[src/rtl/sys_rf_pkg.sv]
// Shared constants for the REF_CLK-domain system register file: config
// register addresses, their reset values and the UART_CFG field layout.
package sys_rf_pkg;

  localparam int ADDR_ALU_A     = 0;
  localparam int ADDR_ALU_B     = 1;
  localparam int ADDR_UART_CFG  = 2;
  localparam int ADDR_DIV_RATIO = 3;
  localparam int NUM_CFG        = 4;

  // UART_CFG reset 0x81 decodes as prescale 32, parity enabled, even parity
  localparam logic [7:0] RST_ALU_A     = 8'h00;
  localparam logic [7:0] RST_ALU_B     = 8'h01;
  localparam logic [7:0] RST_UART_CFG  = 8'h81;
  localparam logic [7:0] RST_DIV_RATIO = 8'h20;

  localparam int UART_PAR_EN_BIT   = 0;
  localparam int UART_PAR_TYPE_BIT = 1;
  localparam int UART_PRESCALE_LSB = 2;
  localparam int UART_PRESCALE_MSB = 7;

  function automatic logic [7:0] cfg_reset_value(input int idx);
    case (idx)
      ADDR_ALU_A:     return RST_ALU_A;
      ADDR_ALU_B:     return RST_ALU_B;
      ADDR_UART_CFG:  return RST_UART_CFG;
      ADDR_DIV_RATIO: return RST_DIV_RATIO;
      default:        return 8'h00;
    endcase
  endfunction

endpackage

[src/rtl/rf_rd_pipe.sv]
// Read-return pipeline: RD_LAT stages of {valid, data}. Data stages only load
// behind a valid beat, so the final data stage holds between strobes.
module rf_rd_pipe #(
  parameter int DATA_W = 8,
  parameter int RD_LAT = 1
) (
  input  logic              clock,
  input  logic              reset,
  input  logic              req_valid,
  input  logic [DATA_W-1:0] req_data,
  output logic              rsp_valid,
  output logic [DATA_W-1:0] rsp_data
);

  logic [RD_LAT-1:0] valid_q;
  logic [DATA_W-1:0] data_q [RD_LAT];

  always_ff @(posedge clock) begin
    if (reset) begin
      valid_q <= '0;
      for (int i = 0; i < RD_LAT; i++) data_q[i] <= '0;
    end else begin
      valid_q[0] <= req_valid;
      if (req_valid) data_q[0] <= req_data;
      for (int i = 1; i < RD_LAT; i++) begin
        valid_q[i] <= valid_q[i-1];
        if (valid_q[i-1]) data_q[i] <= data_q[i-1];
      end
    end
  end

  assign rsp_valid = valid_q[RD_LAT-1];
  assign rsp_data  = data_q[RD_LAT-1];

endmodule

[src/rtl/reg_file_mp.sv]
// System register file: config registers 0..3 (lockable) plus a clearable
// general-purpose area, with masked writes, read-first collisions and Err.
module reg_file_mp
  import sys_rf_pkg::*;
#(
  parameter int DATA_W = 8,
  parameter int DEPTH  = 16,
  parameter int ADDR_W = $clog2(DEPTH),
  parameter int RD_LAT = 1
) (
  input  logic              REF_CLK,
  input  logic              RST,
  input  logic              WrEn,
  input  logic              RdEn,
  input  logic [ADDR_W-1:0] ADDRESS,
  input  logic [DATA_W-1:0] WrData,
  input  logic [DATA_W-1:0] WrMask,
  input  logic              LOCK,
  input  logic              CLR,
  output logic [DATA_W-1:0] RdData,
  output logic              RdData_Valid,
  output logic              Err,
  output logic [DATA_W-1:0] REG0,
  output logic [DATA_W-1:0] REG1,
  output logic [DATA_W-1:0] REG2,
  output logic [DATA_W-1:0] REG3
);

  logic [DATA_W-1:0] mem [DEPTH];
  logic [31:0]       addr_ext;
  logic              addr_ok;
  logic              is_cfg;
  logic              wr_illegal;
  logic              rd_illegal;
  logic              wr_go;
  logic [ADDR_W-1:0] rd_idx;
  logic [DATA_W-1:0] rd_word;
  logic              err_q;

  // DEPTH need not be a power of two, so the address space can exceed it.
  // CLR owns the general-purpose area, so a same-cycle GP write is dropped.
  assign addr_ext   = 32'(ADDRESS);
  assign addr_ok    = addr_ext < 32'(DEPTH);
  assign is_cfg     = addr_ext < 32'(NUM_CFG);
  assign wr_illegal = WrEn && (!addr_ok || (LOCK && is_cfg));
  assign rd_illegal = RdEn && !addr_ok;
  assign wr_go      = WrEn && !wr_illegal && !(CLR && !is_cfg);
  assign rd_idx     = addr_ok ? ADDRESS : '0;
  assign rd_word    = addr_ok ? mem[rd_idx] : '0;

  always_ff @(posedge REF_CLK) begin
    if (RST) begin
      for (int i = 0; i < DEPTH; i++) mem[i] <= DATA_W'(cfg_reset_value(i));
    end else begin
      if (CLR) begin
        for (int i = NUM_CFG; i < DEPTH; i++) mem[i] <= '0;
      end
      if (wr_go) begin
        mem[ADDRESS] <= (mem[ADDRESS] & ~WrMask) | (WrData & WrMask);
      end
    end
  end

  // Err is a single registered strobe even when read and write both fault
  always_ff @(posedge REF_CLK) begin
    if (RST) err_q <= 1'b0;
    else     err_q <= wr_illegal || rd_illegal;
  end

  rf_rd_pipe #(
    .DATA_W (DATA_W),
    .RD_LAT (RD_LAT)
  ) u_rd_pipe (
    .clock     (REF_CLK),
    .reset     (RST),
    .req_valid (RdEn),
    .req_data  (rd_word),
    .rsp_valid (RdData_Valid),
    .rsp_data  (RdData)
  );

  assign Err  = err_q;
  assign REG0 = mem[ADDR_ALU_A];
  assign REG1 = mem[ADDR_ALU_B];
  assign REG2 = mem[ADDR_UART_CFG];
  assign REG3 = mem[ADDR_DIV_RATIO];

endmodule

[config.mk]
export PLATFORM = ihp-sg13g2
export DESIGN_NAME = reg_file_mp
export DESIGN_NICKNAME = d
export VERILOG_FILES = /design/src/rtl/sys_rf_pkg.sv /design/src/rtl/rf_rd_pipe.sv /design/src/rtl/reg_file_mp.sv
export SDC_FILE = /design/constraint.sdc
export NUM_CORES = 1
export LEC_CHECK = 0
export BUFFER_PORTS_ARGS = -buffer_cell sg13g2_buf_2
export CAP_MARGIN = 10
export CORE_UTILIZATION = 60
export CTS_CLUSTER_SIZE = 8
export DETAILED_ROUTE_END_ITERATION = 10
export HOLD_SLACK_MARGIN = 0.1
export MAX_ROUTING_LAYER = Metal4
export PLACE_DENSITY = 0.82
export SYNTH_ARGS = -nofsm -noshare
export SYNTH_HDL_FRONTEND = slang
export SYNTH_SLANG_ARGS = --single-unit
[constraint.sdc]
create_clock -name REF_CLK -period 3.02 [get_ports REF_CLK]
set_clock_uncertainty 0.2 [all_clocks]
set_input_delay 0.453 -clock REF_CLK [delete_from_list [all_inputs] [get_ports REF_CLK]]
set_output_delay 0.453 -clock REF_CLK [all_outputs]
set_load 0.005 [all_outputs]
* Word level (Yosys, flattened, before mapping)
Memory sizes are Yosys's and may differ from the RTL's.
Cells that the tools add are included.
** Operators by class
- Muxes and demuxes :: 30
- Bitwise operators :: 16
- $lt $le $gt $ge :: 2
- Reductions and logical operators :: 14
** Operator list (count)
- two-way mux 8 bit :: 15
- AND 8 bit :: 2
- OR reduction 8 bit :: 2
- two-way mux 1 bit :: 13
- bitwise OR 1 bit :: 12
- two-way mux 4 bit :: 2
- inverter 8 bit :: 1
- bitwise OR 8 bit :: 1
- logical AND 1 bit :: 6
- less-than comparator 4 x 5 -> 1 bit (second input constant) :: 1
- zero test 1 bit :: 4
- less-than comparator 4 x 3 -> 1 bit (second input constant) :: 1
- logical OR 1 bit :: 2
** Word-level totals
- Output and inout port bits :: 42
- Memories :: 2
- Input bits :: 26
- Register bits after elaboration :: 2
- RAM bits :: 136
- Logic and storage cells :: 66
** Memory list
- mem :: depth 16, width 8, read ports 6, clocked after Yosys merged registers in 0, write ports 16, RTL line reg_file_mp.sv:29 : logic [DATA_W-1:0] mem [DEPTH];
- u_rd_pipe.data_q :: depth 1, width 8, read ports 1, clocked after Yosys merged registers in 0, write ports 1, RTL line rf_rd_pipe.sv:16 : logic [DATA_W-1:0] data_q [RD_LAT];

* Logic depth before layout (Yosys ltp)
Gate-level depths: netlist of run 1.
- Word-level depth :: 12
- Gate-level depth with buffers :: 10
- Gate-level depth less buffers :: 5

* Modules after synthesis
A second synthesis of run 1 with hierarchy kept.
** Unflattened totals
- Cells, all modules :: 775
- Area, all modules :: 14061.5 um^2
** By module, submodules not included
- reg_file_mp :: instances 1, seq. area each 6319.6 um^2, cells each 739, area an instance 13372.1 um^2
- rf_rd_pipe :: instances 1, seq. area each 440.9 um^2, cells each 36, area an instance 689.5 um^2

* Least setup slack after synthesis of run 1
OpenSTA, ideal clock, no wires.
- Path kind :: input to register
- Start :: input port ADDRESS[0]
- End :: memory mem[10][7]
- Cell stages on the path :: 9
- Buffers on the path :: 4
- Required time :: 2.698 ns
- Path slack :: 1.340 ns
- Setup time :: 0.122 ns
- Arrival time :: 1.358 ns
- Cell sequence :: buf_16 > buf_16 > mux2_1 > mux4_1 > nand3_1 > buf_4 > and3_1 > buf_4 > o21ai_1
** RTL lines
- start: declaration :: RTL line reg_file_mp.sv:15 : input logic [ADDR_W-1:0] ADDRESS,
- end: declaration :: RTL line reg_file_mp.sv:29

==> results of run 1 <==
[layout make-up]
cell class,instances,area [µm²]
fillers,986,6250
clock inverters,10,54.4
inverters,47,265
repair buffers,167,1460
flip-flops and latches,138,6760
tie cells,138,1000
clock buffers,49,1500
multi-input cells,525,6070
[cells by family (layout without fill, tap and decap cells)]
family	Yosys count	after routing	synth area share (%)
other cells	1	138	0.0503
flops	138	138	46.8
compound gates	263	263	17.2
buf+inv	136	273	11.1
mux	89	89	13.4
simple gates	173	173	11.5
[state kept, by name (all words and copies together) (netlist names)]
register / flops
Err: 1
mem: 128
u_rd_pipe.data_q: 8
u_rd_pipe.rsp_valid: 1
[where the power goes]
part | internal (mW) | switching, mW
logic | 0.0836 | 0.140
registers | 2.49 | 0.00603
clock network | 1.58 | 0.689
[worst max-delay path: cells and delay by family]
| kind | cells | cell delay, ns |
|---|---|---|
| AND/OR/NAND/NOR | 5 | 1.01 |
| buffers and inverters | 3 | 0.80 |
[repair_timing]
item,CTS,global route
hold buffers,13,0
endpoints found under the setup margin,0,0
hold endpoints to repair,13,0
[how the worst max path moves through the flow]
| stage | endpoint | slack (ns) | depth (start not counted) |
|---|---|---|---|
| after floorplan | mem[10][7] | 1.34 | 9 |
| after global placement | mem[1][1] | 0.65 | 8 |
| after detailed placement | mem[10][1] | 0.63 | 8 |
| after CTS | mem[3][5] | 0.87 | 8 |
| after global routing | mem[3][5] | 0.74 | 8 |
| final | mem[3][5] | 0.81 | 8 |
[cell usage after synthesis (all sizes together), types with 13 or more instances]
cell / n
a21o: 25
a21oi: 50
and2: 21
buf: 87
dfrbpq: 138
inv: 47
mux2: 74
mux4: 15
nand2: 33
nand3: 66
nor3: 13
o21ai: 188
[per-stage QoR]
| stage | power, mW | hold WS (ns) |
|---|---|---|
| global placement | 2.72 | 0.0755 |
| floorplan | 2.70 | 0.0664 |
| CTS | 4.97 | 0.101 |
| global route | 5.09 | 0.118 |
| finish | 4.99 | 0.105 |
| detailed placement | 2.72 | 0.0820 |
[layer usage]
layer / global-route usage [%] / share of wire (%) / vias up
Metal1: - / - / 3339
Metal2: 30.9 / 50 / 3300
Metal3: 19.4 / 44 / 335
Metal4: 0.778 / 5.9 / 0
Metal5: - / 0 / -
==> impl_metrics.json, run 1 <==
{
  "fin_crit_ns": 2.21,
  "rows": 40,
  "tns_ns": 0,
  "drt_iter0_drc": 566,
  "whs_path_depth": 2,
  "final_common_cell": "o21ai_1",
  "syn_avg_cell_area_um2": 18.1,
  "clk_pin_slew_worst_paths_ns": 0.02,
  "stdcell_area_mm2": 0.0171,
  "gp_congestion": 0.651,
  "wl_metal3_um": 14800,
  "synth_area_mm2": 0.0144,
  "power_density_mw_per_mm2": 291,
  "cts_tree": "built",
  "cp-end-kind": "flop",
  "hp-class": "flop to flop",
  "tap_cells": 0,
  "r2r_slack_ns": 1.40,
  "dp.cells": 1002,
  "cts_sinks": 138,
  "ys_seq_area_share_pct": 46.8,
  "hold_violations": 0,
  "worstSkewPairLatency_ns": 0.38,
  "pre_cts_slack_ns": 0.626,
  "ys_top_cells_by_area": "dfrbpq_1, o21ai_1, mux2_1, nand3_1, mux4_1",
  "netlist.area_leader.share_pct": 46.8,
  "path_max_fanout": 8,
  "die_area_mm2": 0.0362,
  "drv_cap": 0,
  "critPathSlowestCell": "dlygate4sd3_1",
  "slew_headroom_pct": 80.1,
  "drive_gt1_share_pct": 14.1,
  "grt_pass1_vias": 6963,
  "critical_path.max_stage_delay_ns": 0.36,
  "worst_slack_ns": 0.815,
  "die_x_um": 190,
  "cts_resized": 0,
  "netlist_instances": 800,
  "status": "finished, violations left",
  "fp.dieH_um": 190,
  "cp.required_ns": 3.07,
  "rsz0062_at_grt": "false",
  "io_pins": 68,
  "worstPathCellList": "dlygate4sd3_1 > buf_2 > nand2b_1 > nor4_2 > and2_1 > buf_1 > and3_1 > nor2_1",
  "core_mm2": 0.0234,
  "finalSetupViolations": 0,
  "hold_end": "mem[10][5]",
  "crit_start": "RST",
  "r2r_start": "mem[0][1]",
  "diodes": 0,
  "drv_fanout": 1,
  "post-route-period-util_pct": 73.0,
  "crit_type": "input pin to flop",
  "post-route-drc-count": 0,
  "r2r-end": "mem[10][1]",
  "wl_metal2_um": 16500,
  "finalWirelength_um": 33300,
  "io_buffer_count": 67,
  "max_freq_mhz": 454,
  "dr.pass1.iters": 5,
  "cts_buffers": 49,
  "placed_area_mm2": 0.0153,
  "synth_top_area_cell": "dfrbpq_1",
  "synth_seq_cells": 138,
  "arrival_ns": 2.26,
  "startpoint_type": "input pin",
  "min_from": "mem[10][5]",
  "leakage_nw": 520,
  "reg2reg_depth": 5,
  "final_cell_mix": "o21ai_1, dfrbpq_1, tiehi",
  "htree_levels": 5,
  "vias_per_cell": 6.49,
  "slew_viol_final": 0,
  "nets": 1092,
  "vdd.ir_drop.worst_uv": 5820,
  "clockBufferDepth": 3,
  "grt_max_degree": 17,
  "areaGrowthSynthToFinish_pct": 18.5,
  "layout.cells.non_filler": 1074,
  "synth.distinct_cells": 36,
  "antenna_found_initial": 0,
  "gr-usage-all-layers_pct": 17.2,
  "vias": 6974,
  "wl_per_cell_um": 31.0,
  "worst_pin_slew_ns": 0.498,
  "synthFlopType": "dfrbpq_1",
  "cts_root_buf": "buf_8",
  "postCtsSetupBuffers": 0,
  "violations": "max-fanout violations",
  "start_util_pct": 61.8,
  "ant_nets": 0,
  "dpl.hpwl_um": 24700,
  "metal4WireLength_um": 1970,
  "grt_pass1_wl_um": 50500,
  "ys_warn_count": 1,
  "post-route-util_pct": 73.2,
  "grt_overflow": 0
}
No activity file was read; power rests on OpenSTA's default activity.
==> run 2, diff against run 1 <==
clock period = 2.2 ns   (was 3.02 ns; I/O delays follow)
==> impl_metrics.json, run 2 (synthesis results as in run 1) <==
{
  "hp-class": "flop to flop",
  "drive_gt1_share_pct": 14.7,
  "tns_ns": 0,
  "start_util_pct": 61.8,
  "finalSetupViolations": 0,
  "hold_end": "mem[1][5]",
  "r2r-end": "mem[9][7]",
  "r2r_slack_ns": 0.61,
  "critical_path.max_stage_delay_ns": 0.43,
  "gr-usage-all-layers_pct": 17.0,
  "dr.pass1.iters": 5,
  "rows": 40,
  "power_density_mw_per_mm2": 391,
  "post-route-drc-count": 0,
  "vias_per_cell": 6.35,
  "die_x_um": 190,
  "arrival_ns": 2.18,
  "hold_violations": 0,
  "ant_nets": 0,
  "grt_pass1_vias": 6986,
  "drv_fanout": 1,
  "top_layer_used": "Metal4",
  "crit_top_cell": "o21ai_1",
  "worstPathCellList": "dlygate4sd3_1 > buf_2 > nor2_1 > nand4_1 > buf_1 > o21ai_1 > o21ai_1 > o21ai_1 > dlygate4sd3_1",
  "violations": "max-fanout violations",
  "whs_path_depth": 2,
  "nets": 1119,
  "worstSkewPairLatency_ns": 0.37,
  "finalWirelength_um": 33100,
  "cts_tree": "built",
  "grt_overflow": 0,
  "io_buffer_count": 67,
  "status": "finished, violations left",
  "cp.required_ns": 2.25,
  "leakage_nw": 508,
  "grt_max_degree": 17,
  "final_cell_mix": "o21ai_1, dfrbpq_1, tiehi",
  "wl_per_cell_um": 30.0,
  "slew_headroom_pct": 81.2,
  "fp.dieH_um": 190,
  "max_freq_mhz": 470,
  "core_mm2": 0.0234,
  "path_max_fanout": 8,
  "clockBufferDepth": 3,
  "worst_pin_slew_ns": 0.471,
  "critPathSlowestCell": "nand4_1",
  "cts_root_buf": "buf_8",
  "dpl.hpwl_um": 24500,
  "areaGrowthSynthToFinish_pct": 21.3,
  "die_area_mm2": 0.0362,
  "power_mw": 6.85,
  "drv_cap": 0,
  "drt_iter0_drc": 542,
  "largest_reg_flops": 128,
  "r2r_start": "mem[3][7]",
  "post-route-util_pct": 74.9,
  "vdd.ir_drop.worst_uv": 9580,
  "reg2reg_depth": 5,
  "post-route-period-util_pct": 96.7,
  "startpoint_type": "input pin",
  "cts_buffers": 49,
  "clk_pin_slew_worst_paths_ns": 0.03,
  "fill_cells": 947,
  "top_regs": "mem x128, u_rd_pipe.data_q x8",
  "crit_type": "input pin to flop",
  "vias": 6992,
  "rsz0062_at_grt": "false",
  "regMostFlops": "mem",
  "cts_sinks": 138,
  "fin_crit_ns": 2.13,
  "tap_cells": 0,
  "wl_metal3_um": 14200,
  "htree_levels": 5,
  "gp_congestion": 0.634,
  "slew_viol_final": 0,
  "min_from": "mem[1][5]",
  "antenna_found_initial": 0,
  "cp-end-kind": "flop",
  "io_pins": 68,
  "final_common_cell": "o21ai_1",
  "wl_metal2_um": 16500,
  "diodes": 0,
  "cts_resized": 0,
  "metal4WireLength_um": 2430,
  "grt_pass1_wl_um": 49800
}
-- run 2: cell count changes in the layout (fill, tap and decap cells not counted), sizes merged --
cell / delta
buf: +14
dlygate4sd3: +13
-- run 2: where the power goes --
group	total [mW]	switching [mW]	internal (mW)
clock	3.10	0.937	2.17
combinational	0.325	0.195	0.130
sequential	3.43	0.00855	3.42
total	6.85	1.14	5.71
-- run 2: how the worst max path moves through the flow --
stage / end / depth (start not counted) / startpoint
finish: mem[15][4] / 9 / RST
detailed placement: mem[13][2] / 10 / ADDRESS[0]
CTS: mem[15][4] / 8 / RST
floorplan: mem[10][7] / 9 / ADDRESS[0]
global placement: mem[15][2] / 8 / ADDRESS[0]
global route: mem[15][4] / 9 / RST
-- run 2: final cells by class --
class / instances / area [µm²] / area share (%)
Tie cell: 138 / 1000 / 5.72
Inverter: 47 / 265 / 1.51
Clock inverter: 10 / 54.4 / 0.311
Multi-Input combinational cell: 525 / 6070 / 34.7
Sequential cell: 138 / 6760 / 38.6
Clock buffer: 49 / 1500 / 8.59
Timing Repair Buffer: 194 / 1850 / 10.6
-- run 2: what timing repair did --
| item | 4_1_cts | 5_1_grt |
|---|---|---|
| endpoints found under the hold margin | 38 | 0 |
| setup buffers | 0 | 0 |
| hold buffers | 26 | 0 |
| endpoints found under the setup margin | 0 | 0 |
-- run 2: metal layers --
layer | global-route usage, % | up-vias
Metal1 | - | 3395
Metal2 | 31.0 | 3256
Metal3 | 18.6 | 341
Metal4 | 0.816 | 0
Metal5 | - | -
-- run 2: per-stage QoR --
stage | hold slack (ns) | std cells | worst slack (ns) | area, µm²
after floorplan | 0.0664 | 937 | 0.643 | 15400
after global placement | 0.0751 | 1016 | 0.216 | 15500
after detailed placement | 0.0802 | 1016 | 0.188 | 15500
after CTS | 0.100 | 1101 | 0.139 | 17500
after global routing | 0.108 | 1101 | 0.0209 | 17500
final | 0.0991 | 1101 | 0.0728 | 17500
-- run 2: critical path, delay by kind of cell --
| family | cells | cell delay [ns] |
|---|---|---|
| compound gates | 3 | 0.18 |
| simple gates | 2 | 0.56 |
| buf+inv | 4 | 1.11 |
==> run 3, diff against run 2 <==
SYNTH_HIERARCHICAL = 1   (was default)
==> impl_metrics.json, run 3 <==
{
  "status": "finished, violations left",
  "violations": "max-fanout violations",
  "arrival_ns": 2.19,
  "synth.distinct_cells": 28,
  "drt_iter0_drc": 470,
  "r2r-end": "mem[15][0]",
  "final_cell_mix": "mux2_1, dfrbpq_1, tiehi",
  "ys_warn_count": 4,
  "reg2reg_depth": 5,
  "wl_per_cell_um": 26.9,
  "nets": 1095,
  "rsz0062_at_grt": "false",
  "antenna_found_initial": 0,
  "cts_tree": "built",
  "io_buffer_count": 67,
  "worstSkewPairLatency_ns": 0.37,
  "htree_levels": 5,
  "cts_sinks": 138,
  "leakage_nw": 479,
  "dpl.hpwl_um": 21100,
  "cts_root_buf": "buf_8",
  "synth_top_area_cell": "dfrbpq_1",
  "finalSetupViolations": 0,
  "grt_overflow": 0,
  "crit_type": "input pin to flop",
  "clockBufferDepth": 3,
  "fill_cells": 947,
  "synthMostInstantiatedCell": "mux2_1",
  "fin_crit_ns": 2.15,
  "grt_pass1_wl_um": 44600,
  "tap_cells": 0,
  "areaGrowthSynthToFinish_pct": 24.3,
  "post-route-drc-count": 0,
  "regMostFlops": "mem",
  "slew_viol_final": 0,
  "whs_ns": 0.102,
  "dr.pass1.iters": 4,
  "synth_seq_cells": 138,
  "max_freq_mhz": 466,
  "largest_reg_flops": 128,
  "top_regs": "mem x128, u_rd_pipe/data_q x8",
  "hp-class": "flop to flop",
  "drv_cap": 0,
  "gp_congestion": 0.614,
  "finalWirelength_um": 29000,
  "die_area_mm2": 0.0354,
  "power_density_mw_per_mm2": 389,
  "gr-usage-all-layers_pct": 15.3,
  "tns_ns": 0,
  "synthFlopType": "dfrbpq_1",
  "vias": 6190,
  "diodes": 0,
  "cp.required_ns": 2.25,
  "post-route-period-util_pct": 97.6,
  "syn_avg_cell_area_um2": 18.1,
  "setup.worst_path.end": "mem[14][3]",
  "r2r_slack_ns": 0.55,
  "start_util_pct": 60.9,
  "core_mm2": 0.0231,
  "startpoint_type": "input pin",
  "drive_gt1_share_pct": 12.4,
  "clk_pin_slew_worst_paths_ns": 0.03,
  "ys_top_cells_by_area": "dfrbpq_1, mux2_1, nand2_1, o21ai_1, mux4_1",
  "worst_pin_slew_ns": 0.428,
  "io_pins": 68,
  "hold_violations": 0,
  "synth_common_cells": "mux2_1, dfrbpq_1, nand2_1, o21ai_1, and2_1",
  "die_x_um": 188,
  "final_common_cell": "mux2_1",
  "vias_per_cell": 5.75,
  "cts_buffers": 49,
  "vdd.ir_drop.worst_uv": 7880,
  "fp.dieH_um": 188,
  "ant_nets": 0,
  "slew_headroom_pct": 82.9,
  "drv_fanout": 1,
  "r2r_start": "mem[15][0]",
  "grt_max_degree": 17,
  "wl_metal2_um": 15500,
  "netlist_instances": 775,
  "crit_start": "ADDRESS[3]",
  "synth_area_mm2": 0.0141,
  "ys_seq_area_share_pct": 48.1,
  "power_mw": 6.81,
  "metal4WireLength_um": 1460,
  "wl_metal3_um": 12000,
  "rows": 40,
  "grt_pass1_vias": 6296,
  "path_max_fanout": 8,
  "netlist.area_leader.share_pct": 48.1,
  "cp-end-kind": "flop"
}
run 3: changes by cell type after synthesis, sizes merged, moves of 20 or more:
cell and change:
nand3 -45, nor2 +20, a21oi -25, inv -36, nand2b +37, o21ai -127
nand2 +84, mux2 +67, and2 +24
run 3: stage by stage:
| step | std cells | cell area (µm²) | util, % | worst slack [ns] |
|---|---|---|---|---|
| floorplan | 911 | 15000 | - | 0.595 |
| global placement | 998 | 15600 | 67.6 | 0.214 |
| detailed placement | 998 | 15600 | 67.6 | 0.192 |
| CTS | 1075 | 17500 | 75.6 | 0.0907 |
| global route | 1077 | 17500 | 75.7 | 0.00818 |
| finish | 1077 | 17500 | 75.7 | 0.0520 |
run 3: how the worst min path moves through the flow:
stage / depth (start not counted) / to / slack [ns] / startpoint
2_1_floorplan: 2 / mem[10][7] / 0.07 / mem[10][7]
3_3_place_gp: 2 / mem[7][2] / 0.08 / mem[7][2]
3_5_place_dp: 2 / mem[5][1] / 0.09 / mem[5][1]
4_1_cts: 2 / mem[5][1] / 0.10 / mem[5][1]
5_1_grt: 2 / mem[6][2] / 0.12 / mem[6][2]
6_report: 2 / mem[4][0] / 0.10 / mem[4][0]
run 3: power by group:
group | total, mW | internal (mW) | switching [mW]
logic | 0.307 | 0.127 | 0.180
registers | 3.41 | 3.41 | 0.00563
clock network | 3.09 | 2.17 | 0.919
total | 6.81 | 5.70 | 1.10
run 3: what timing repair did:
item                                   in CTS  in global routing
setup endpoints to repair                   0                  2
setup buffers                               0                  2
hold buffers                               18                  0
endpoints found under the hold margin      34                  0
resized for setup                           0                  1
run 3: logic make-up (layout without fill, tap and decap cells):
kind of cell	Yosys count	count (layout)	synth area share [%]
and+or+nand+nor	308	308	18.5
buffers and inverters	81	247	5.86
other	2	138	0.103
DFF	138	138	48.1
AOI/OAI and AO/OA	94	94	6.28
muxes	152	152	21.2
run 3: area by class of cell:
cell class	count	area, µm²	area share, %
flip-flops and latches	138	6760	38.7
clock inverters	10	54.4	0.311
clock buffers	49	1500	8.61
multi-input cells	554	6460	37.0
tie cells	138	1000	5.73
repair buffers	177	1630	9.33
inverters	11	59.9	0.343
run 3: critical path: stages:
cell	delay (ns)
dlygate4sd3_1	0.36
buf_2	0.10
buf_1	0.17
nand4_1	0.26
nor2_1	0.13
buf_1	0.20
mux2_1	0.20
o21ai_1	0.04
dlygate4sd3_1	0.40
run 3: routing by layer:
metal	global-route usage (%)	part of all wire (%)	vias up
Metal1	-	-	3203
Metal2	29.5	54	2775
Metal3	15.8	41	212
Metal4	0.226	5.0	0
Metal5	-	0	-
